## config.mk

```make
export PLATFORM = ihp-sg13g2
export DESIGN_NAME = div_unit
export DESIGN_NICKNAME = d
export VERILOG_FILES = /design/src/rtl/div_unit.sv
export SDC_FILE = /design/constraint.sdc
export NUM_CORES = 1
export LEC_CHECK = 0
export BUFFER_PORTS_ARGS = -buffer_cell sg13g2_buf_2
export CORE_MARGIN = 20
export CORE_UTILIZATION = 55
export CTS_CLUSTER_SIZE = 4
export DETAILED_ROUTE_END_ITERATION = 8
export HOLD_SLACK_MARGIN = 0.15
export PLACE_DENSITY_LB_ADDON = 0.1
export SLEW_MARGIN = 10
export SYNTH_ARGS = -nofsm -noshare
export SYNTH_HDL_FRONTEND = slang
export SYNTH_SLANG_ARGS = --single-unit
export TNS_END_PERCENT = 30
```

## constraint.sdc

```tcl
create_clock -name clk -period 2.58 [get_ports clk]
set_clock_uncertainty 0.1 [all_clocks]
set_input_delay 0.387 -clock clk [delete_from_list [all_inputs] [get_ports clk]]
set_output_delay 0.387 -clock clk [all_outputs]
set_load 0.05 [all_outputs]
```

## src/rtl/div_unit.sv

```systemverilog
// div_unit: multicycle signed 32-bit radix-2 restoring divider.
// Produces the quotient on lo and the remainder on hi through a start/done
// handshake. A zero divisor raises div0 together with done and leaves
// hi/lo untouched.
module div_unit (
  input  logic        clk,
  input  logic        reset,
  input  logic        start,
  input  logic [31:0] dividend,
  input  logic [31:0] divisor,
  output logic        busy,
  output logic        done,
  output logic        div0,
  output logic [31:0] hi,
  output logic [31:0] lo
);

  typedef enum logic [1:0] {
    S_IDLE = 2'd0,
    S_RUN  = 2'd1,
    S_FIX  = 2'd2,
    S_DONE = 2'd3
  } state_t;

  state_t r_state;
  state_t w_next;

  // The partial remainder never exceeds |divisor| <= 2^31, so 32 stored bits
  // are enough; the 33-bit view exists only for the shifted compare/subtract.
  logic [31:0] r_rem;
  logic [31:0] r_q;
  logic [31:0] r_dvs;
  logic        r_sign_q;
  logic        r_sign_r;
  logic [5:0]  r_cnt;
  logic        r_done;
  logic        r_div0;
  logic [31:0] r_hi;
  logic [31:0] r_lo;

  logic [32:0] w_rem_sh;
  logic [32:0] w_diff;
  logic        w_ge;
  logic [31:0] w_rem_nxt;
  logic [31:0] w_q_nxt;

  // Two's-complement negation truncated to 32 bits.
  function automatic logic [31:0] neg32(input logic [31:0] v);
    return ~v + 32'd1;
  endfunction

  // Magnitude of a signed operand; 0x80000000 maps to itself as unsigned.
  function automatic logic [31:0] abs32(input logic signed [31:0] v);
    return v[31] ? neg32(v) : v;
  endfunction

  // State register.
  always_ff @(posedge clk) begin
    if (reset) r_state <= S_IDLE;
    else       r_state <= w_next;
  end

  // Next-state decode: 32 RUN cycles, one FIX cycle, one DONE cycle.
  always_comb begin
    w_next = r_state;
    case (r_state)
      S_IDLE: begin
        if (start) w_next = (divisor == 32'd0) ? S_DONE : S_RUN;
      end
      S_RUN: begin
        if (r_cnt == 6'd31) w_next = S_FIX;
      end
      S_FIX:   w_next = S_DONE;
      S_DONE:  w_next = S_IDLE;
      default: w_next = S_IDLE;
    endcase
  end

  // One restoring iteration: shift in the next dividend bit, trial-subtract.
  always_comb begin
    w_rem_sh  = {r_rem, r_q[31]};
    w_diff    = w_rem_sh - {1'b0, r_dvs};
    w_ge      = ~w_diff[32];
    w_rem_nxt = w_ge ? w_diff[31:0] : w_rem_sh[31:0];
    w_q_nxt   = {r_q[30:0], w_ge};
  end

  // Operand latch, iteration, sign fix-up and the registered done/div0 pulses.
  always_ff @(posedge clk) begin
    if (reset) begin
      r_rem    <= '0;
      r_q      <= '0;
      r_dvs    <= '0;
      r_sign_q <= 1'b0;
      r_sign_r <= 1'b0;
      r_cnt    <= '0;
      r_done   <= 1'b0;
      r_div0   <= 1'b0;
      r_hi     <= '0;
      r_lo     <= '0;
    end else begin
      r_done <= 1'b0;
      r_div0 <= 1'b0;
      case (r_state)
        S_IDLE: begin
          if (start) begin
            r_q      <= abs32(dividend);
            r_dvs    <= abs32(divisor);
            r_sign_q <= dividend[31] ^ divisor[31];
            r_sign_r <= dividend[31];
            r_rem    <= '0;
            r_cnt    <= '0;
            if (divisor == 32'd0) begin
              r_done <= 1'b1;
              r_div0 <= 1'b1;
            end
          end
        end
        S_RUN: begin
          r_rem <= w_rem_nxt;
          r_q   <= w_q_nxt;
          r_cnt <= r_cnt + 6'd1;
        end
        S_FIX: begin
          r_lo   <= r_sign_q ? neg32(r_q) : r_q;
          r_hi   <= r_sign_r ? neg32(r_rem) : r_rem;
          r_done <= 1'b1;
        end
        default: ;
      endcase
    end
  end

  assign busy = (r_state != S_IDLE);
  assign done = r_done;
  assign div0 = r_div0;
  assign hi   = r_hi;
  assign lo   = r_lo;

endmodule
```

Word level (Yosys, flattened, before mapping) --
Cells that the tools add are included.
Storage, ports and cells: bits in registers 172, latch bits 0, memory bits (writable) 0, memory bits (read-only) 0, bits of input ports 67, output and inout port bits 67, word-level logic and storage cells 56, memories 0
Cells by class: $add $sub $neg 6, multiply operators 0, div/mod/pow operators 0, magnitude comparators 0, equal/unequal tests 6, shift operators 0, multiplexer cells 18, bitwise operators 7, reduce and logical (&&, ||, !) cells 8
Operators by type and width (number):
- two-way mux 32 bit | 7
- adder 32 x 1 -> 32 bit, second input constant | 4
- inverter 32 bit | 4
- case mux 32 bit (2 select lines) | 2
- subtractor 33 x 32 -> 33 bit | 1
- zero test 32 bit | 1
- case mux 6 bit (2 select lines) | 1
- case mux 2 bit (4 select lines) | 1
- adder 6 x 1 -> 6 bit, second input constant | 1
- equality test 6 x 5 -> 1 bit, second input constant | 1
- two-way mux 2 bit | 3
- two-way mux 6 bit | 1
- AND reduction 2 bit | 3
- equality test 2 bit, second input constant | 2
- inequality test 2 bit, second input constant | 2
- nonzero test 2 bit | 2
- equality test 2 x 1 -> 1 bit, second input constant | 1
- zero test 2 bit | 1
- two-way mux 1 bit | 2
- inverter 1 bit | 2
- case mux 1 bit (2 select lines) | 1
- OR reduction 2 bit | 1
- bitwise XOR 1 bit | 1

Logic depth before layout (Yosys ltp) --
Gate-level depths: netlist (run 1).
depth in word-level cells 5, depth in mapped cells 15, gate-level depth less buffers 11

Least setup slack after synthesis (run 1) --
OpenSTA, ideal clock, no wires.
kind flip-flop to flip-flop, start point reg r_rem[0], end point reg r_hi[30] (netlist: hi[30]), setup time 126 ps, arrival time 2006 ps, required time 2354 ps, path slack 348 ps, cell stages (with the launch flop) 16, path buffers 4, period minus slack after synthesis 2232 ps, path through dfrbpq_1 > buf_8 > or4_1 > buf_2 > or4_2 > nor4_2 > nand4_1 > or4_1 > buf_4 > or3_1 > buf_4 > nand2b_2 > o21ai_1 > xnor2_1 > nor2_1 > nor3_2
Between the ends: cells in the longest elaborated chain, start to end 3
RTL lines:
- start: declaration | line 30 | logic [31:0] r_rem;
- start signal: assignment | line 120 | r_rem <= w_rem_nxt;
- inverter 32 bit | line 49 | return ~v + 32'd1;
- adder 32 x 1 -> 32 bit | line 49
- two-way mux 32 bit | line 126 | r_hi <= r_sign_r ? neg32(r_rem) : r_rem;
- end signal: assignment | line 126
- end: declaration | line 38 | logic [31:0] r_hi;
Every way passes these cells. A chain may end at the register's enable or synchronous reset.

Worst setup path in the final report (run 1) --
start point in divisor[0], end point reg r_state[1]
Between the ends: cells in the longest elaborated chain, start to end 4
RTL lines:
- start: declaration | line 10 | input logic [31:0] divisor,
- zero test 32 bit | line 68 | if (start) w_next = (divisor == 32'd0) ? S_DONE : S_RUN;
- two-way mux 2 bit (2 in a row) | line 68
- case mux 2 bit (4 select lines) | line 66 | case (r_state)
- end signal: assignment | line 60 | else r_state <= w_next;
- end: declaration | line 25 | state_t r_state;
Every way passes these cells. The select of a mux whose other input is x is not followed.

==> flow_summary.ini, run 1 <==
[logic_synthesis]
synth_area_per_cell_um2 = 14.04
synth_seq_cells = 172
synth_area_leader_cell = dfrbpq_1
synth.top_cell.area_share_pct = 38.37
ys_top_cells_by_area = dfrbpq_1, xnor2_1, nor2_1
yosys_warnings = 1
syn_inst = 1564
syn-cell-area_um2 = 21960
ys_seq_area_share_pct = 38.37
synthDistinctLibCells = 38

[flow_run]
cap_violations = 0

[global_routing]
grt_pass1_wl_um = 75310
grt_overflow_total = 0
grt.total_usage_pct = 11.05
grt_max_degree = 17
grt_pass1_vias = 11572
antenna_found_initial = 0

[min_path]
hp-start = dividend[12]
hold_depth = 4
hold_path.class = primary input to flop
whs_endpoint = r_q[12]

[critical_path]
path_class = primary input to flop
crit_fanout = 5
arrival_ns = 2.67
worstSetupStartpoint = divisor[0]
crit_required_ns = 2.74
worst_setup_path_end_kind = flop
cp_num_buf_inv = 2
reg2reg_to = r_rem[14]
worstReg2RegStart = r_dvs[0]
slowest_stage = dlygate4sd3_1
reg2reg_slack_ns = 0.18
max_stage_delay_ns = 0.36
startpoint_type = primary input
crit_chain = dlygate4sd3_1 -> buf_2 -> or4_1 -> nor4_2 -> nand4_1 -> nor4_2 -> nand3_1 -> or4_1 -> or3_1 -> nor3_2 -> nor2b_1 -> or2_1
r2r_cells = 13
cp_top_family = simple AND/OR/NAND/NOR gates

[die]
fp.dieArea_um2 = 57520
die_h_um = 239.8
core_um2 = 39150
pin_count = 134
rows = 52
die_w_um = 239.8
initial_core_util_pct = 56.09
taps = 0

[sta]
relSlewSlack_pct = 75.73
fin_crit_ns = 2.515
fin_crit_sh_pct = 97.50
setup_violations = 0
tns_ns = 0
final-max-slew-violation-count = 0
drv_fanout = 1
fmax_mhz = 397.5
finalHoldViolCount = 0
rsz0062_at_grt = yes
worst_slew_pin_slew_ns = 0.6087

[placement]
hpwlAfterDp_um = 39330
place_congestion = 0.5430
placed_area_um2 = 24060
portBuffers = 133

[route]
drt_wl_total_um = 48560
vias_per_cell = 5.811
drc_errors = 0
drt.antenna.violating_nets = 0
drt_iter0_markers = 563
via_count = 11291
dr.pass1.iters = 5
post_drt_wl_per_cell_um = 24.99

[finish]
area_growth_pct = 17.47
final_cell_area_um2 = 25800
fillers = 2092
post_route_cells_drive_above_1_share_pct = 11.22
final_nets = 2000
diodes = 0

[power_and_ir_drop]
vdd_ir_drop_max_mv = 9.024
p_leak_nw = 959.6
power.density_nw_per_um2 = 298.1
power_mw = 7.691

[cts]
cts_buffer_depth = 3
numCtsBuffers = 49
htreeDepth = 5
cts-root-buf = buf_8
cts_sinks = 172
clkLatencyLatePin_ns = 0.38
cts_tree = done
path_clk_slew_ns = 0.03

[outcome]
violations = max-fanout violations
status = complete, but fails checks
## state kept, by name, indices dropped and copies added (netlist names)
signal	cells
div0	1
done	1
r_cnt	6
r_sign_q	1
r_q	32
r_rem	32
hi	32
r_sign_r	1
lo	32
r_state	2
r_dvs	32
## worst min-delay path, stage by stage
cell	delay, ns
buf_2	0.07
xnor2_1	0.06
nand2_1	0.04
a21oi_1	0.05
## where the power goes
group / internal, mW / total [mW] / switching (mW)
Combinational: 0.448 / 1.08 / 0.628
Clock: 1.85 / 2.78 / 0.923
Sequential: 3.74 / 3.84 / 0.0976
Total: 6.04 / 7.69 / 1.65
## per-layer routing
| layer | track usage [%] | up-vias | wire (µm) |
|---|---|---|---|
| Metal3 | 19.68 | 274 | 23600 |
| Metal4 | 0 | 16 | 1084 |
| Metal1 | - | 5942 | - |
| Metal2 | 25.04 | 5059 | 23660 |
| Metal5 | 0 | - | 211 |
## layout make-up
class	count	area (µm²)	share of cell area (%)
Multi-Input combinational cell	1200	11830	45.85
Timing Repair Buffer	287	2440	9.459
Clock inverter	12	65.32	0.2532
Clock buffer	49	1504	5.830
Tie cell	172	1248	4.838
Sequential cell	172	8426	32.66
Inverter	51	286.7	1.111
## cells in the mapped netlist (all sizes together)
library cell,number
inv,51
a22oi,40
nor4,23
or2,32
nor2b,44
nand3b,7
a21oi,114
buf,140
or3,6
and2,9
o21ai,151
mux2,4
nand3,24
and4,3
nor3,97
nor2,194
nand2,156
and3,3
tiehi,1
or4,9
a21o,12
nand2b,53
dfrbpq,172
xor2,35
a221oi,15
nand4,20
xnor2,149
## cells in the final DEF (no fill, tap or decap), drive strengths merged, types with 4 or more instances in the layout
master and n:
a21o 12, a21oi 114, a221oi 15, a22oi 40, and2 9, buf 329
dfrbpq 172, dlygate4sd3 7, inv 63, mux2 4, nand2 156, nand2b 53
nand3 24, nand3b 7, nand4 20, nor2 194, nor2b 44, nor3 97
nor4 23, o21ai 151, or2 32, or3 6, or4 9, tiehi 172
xnor2 149, xor2 35
## through the flow
| step | hold slack [ns] | instances | worst slack, ns | utilization, % |
|---|---|---|---|---|
| after floorplan | 0.1856 | 1735 | 0.3483 | - |
| after global placement | 0.1784 | 1869 | 0.1615 | 61.44 |
| after detailed placement | 0.1878 | 1869 | 0.04391 | 61.44 |
| after CTS | 0.1516 | 1937 | 0.05965 | 65.74 |
| after global routing | 0.1603 | 1943 | -0.01612 | 65.89 |
| final | 0.1735 | 1943 | 0.06452 | 65.89 |
## cells by family (layout without fill, tap and decap cells)
kind of cell	count (synthesis)	in the layout	synth area share, %
AO/OA/AOI/OAI	332	332	14.61
XOR/XNOR	184	184	12.16
buffers and inverters	191	399	7.799
flip-flops	172	172	38.37
multiplexers	4	4	0.3387
other	1	172	0.03305
AND/OR/NAND/NOR	680	680	26.69
## how the worst max path moves through the flow
stage / end / slack, ns / cells past startpoint
after global placement: r_q[30] / 0.16 / 12
after detailed placement: r_state[1] / 0.04 / 11
after global routing: r_state[1] / -0.02 / 12
after CTS: r_state[1] / 0.06 / 12
final: r_state[1] / 0.06 / 12
after floorplan: hi[30] / 0.35 / 15
## timing repair
action	4_1_cts	5_1_grt
hold buffers	7	0
setup buffers	0	6
endpoints found under the setup margin	0	19
endpoints found under the hold margin	10	0
gates resized for setup	0	3
(Power assumes the default switching activity.)
==> run 2, diff against run 1 <==
==> constraint.sdc (replaced) <==
create_clock -name clk -period 2.8 [get_ports clk]
set_clock_uncertainty 0.1 [all_clocks]
set_input_delay 0.42 -clock clk [delete_from_list [all_inputs] [get_ports clk]]
set_output_delay 0.42 -clock clk [all_outputs]
set_load 0.05 [all_outputs]
==> flow_summary.ini, run 2 (synthesis results as in run 1) <==
[sta]
setup_ws_ns = 0.2353
fmax_mhz = 389.9
setup_violations = 0
relSlewSlack_pct = 82.57
fin_crit_ns = 2.565
rsz0062_at_grt = no
worst_slew_pin_slew_ns = 0.4370
finalHoldViolCount = 0
fin_crit_sh_pct = 91.60
drv_fanout = 1
final-max-slew-violation-count = 0
tns_ns = 0

[global_routing]
grt_overflow_total = 0
grt.total_usage_pct = 10.69
antenna_found_initial = 0
grt_max_degree = 17
grt_pass1_vias = 11258
grt_pass1_wl_um = 72850

[outcome]
status = complete, but fails checks
violations = max-fanout violations

[power_and_ir_drop]
power_frac_clock_pct = 36.1
p_sw_mw = 1.489
p_int_mw = 5.547
p_leak_nw = 973.3
combPwrFrac_pct = 13.7
switching_share_pct = 21.16
vdd_ir_drop_max_mv = 10.02
seqPwrFrac_pct = 50.2
power.density_nw_per_um2 = 275.7

[placement]
hpwlAfterDp_um = 38260
dp_slack_ns = 0.2143
place_congestion = 0.5527
portBuffers = 133

[finish]
fillers = 2078
area_growth_pct = 16.21
multiInputGateArea_um2 = 11820
diodes = 0
final_nets = 1979
post_route_cells_drive_above_1_share_pct = 10.82
area.sequential_um2 = 8426
layout_common_cells = nor2_1, dfrbpq_1, tiehi
final_common_cell = nor2_1

[critical_path]
worstReg2RegStart = r_dvs[0]
cp_num_buf_inv = 2
reg2reg_to = r_rem[5]
crit_required_ns = 2.95
reg2reg_slack_ns = 0.24
slowest_stage = nand4_1
worst_setup_path_end_kind = flop
r2r_cells = 13
crit_chain = nor2b_1 -> a21o_1 -> nand4_1 -> nand4_1 -> nand4_1 -> nand4_1 -> nand4_1 -> mux2_1 -> buf_1 -> buf_1 -> nor3_1 -> xnor2_1 -> o21ai_1
cp_top_family = simple AND/OR/NAND/NOR gates
cp_common_cell = nand4_1
path_class = flop to flop
startpoint_type = flop
arrival_ns = 2.72
crit_fanout = 8
max_stage_delay_ns = 0.34

[min_path]
hp-start = divisor[16]
whs_endpoint = r_dvs[16]
hold_path.class = primary input to flop
hold_depth = 3

[cts]
postCtsSetupBuffers = 0
post_cts_resized = 0
cts_buffer_depth = 3
numCtsBuffers = 49
path_clk_slew_ns = 0.03
cts_tree = done
cts_sinks = 172
cts-root-buf = buf_8
htreeDepth = 5
clkLatencyLatePin_ns = 0.38
ctsHoldBuffers = 0

[route]
routed-wl-metal4_um = 1194
post_drt_wl_per_cell_um = 24.47
dr.pass1.iters = 5
wl_metal3_um = 23430
via_count = 11072
drt_wl_total_um = 47030
top_layer_used = Metal5
vias_per_cell = 5.761
wl_metal2_um = 22400
drt.antenna.violating_nets = 0
drc_errors = 0
drt_iter0_markers = 517

[die]
taps = 0
fp.dieArea_um2 = 57520
rows = 52
pin_count = 134
die_w_um = 239.8
core_um2 = 39150
die_h_um = 239.8
initial_core_util_pct = 56.09

[flow_run]
cap_violations = 0
[run 2: worst reg2reg max path, stage by stage, from the launching register on]
cell	delay (ns)
dfrbpq_1	0.21
nor2b_1	0.17
a21o_1	0.18
nand4_1	0.16
nand4_1	0.12
nand4_1	0.34
nand4_1	0.11
nand4_1	0.24
mux2_1	0.22
buf_1	0.17
buf_1	0.11
nor3_1	0.13
xnor2_1	0.12
o21ai_1	0.07
[run 2: stage by stage]
stage | hold slack (ns) | total power, mW | area, µm² | utilization, % | cells
detailed placement | 0.1915 | 4.504 | 23950 | 61.18 | 1861
global placement | 0.1841 | 4.489 | 23950 | 61.18 | 1861
finish | 0.1760 | 7.038 | 25520 | 65.19 | 1922
global route | 0.1527 | 7.286 | 25520 | 65.19 | 1922
CTS | 0.1544 | 7.040 | 25520 | 65.19 | 1922
floorplan | 0.1856 | 4.295 | 23200 | - | 1735
[run 2: how the worst max path moves through the flow]
stage | start | endpoint | slack (ns) | depth (start not counted)
finish | r_dvs[0] | r_rem[5] | 0.24 | 13
global route | r_dvs[0] | r_rem[6] | 0.05 | 13
CTS | r_dvs[0] | r_rem[5] | 0.26 | 13
detailed placement | dividend[0] | r_q[30] | 0.21 | 12
global placement | dividend[0] | r_q[30] | 0.30 | 12
floorplan | r_rem[0] | hi[30] | 0.57 | 15
[run 2: power by group through the flow]
stage / clock [mW] / sequential (mW) / combinational (mW)
3_5_place_dp: 0 / 3.56 / 0.940
2_1_floorplan: 0 / 3.51 / 0.788
4_1_cts: 2.56 / 3.54 / 0.949
6_report: 2.54 / 3.54 / 0.965
5_1_grt: 2.67 / 3.55 / 1.07
3_3_place_gp: 0 / 3.56 / 0.929
[run 2: final cells by class]
| class | count | share of cell area, % |
|---|---|---|
| clock buffers | 49 | 5.893 |
| repair buffers | 266 | 8.524 |
| multi-input cells | 1200 | 46.30 |
| inverters | 51 | 1.123 |
| clock inverters | 12 | 0.2559 |
| flip-flops and latches | 172 | 33.01 |
| tie cells | 172 | 4.891 |
[run 2: metal layers]
layer   vias up  GRT usage [%]
Metal2     4974          23.66
Metal4        2         0.2186
Metal5        -              0
Metal1     5907              -
Metal3      189          19.30
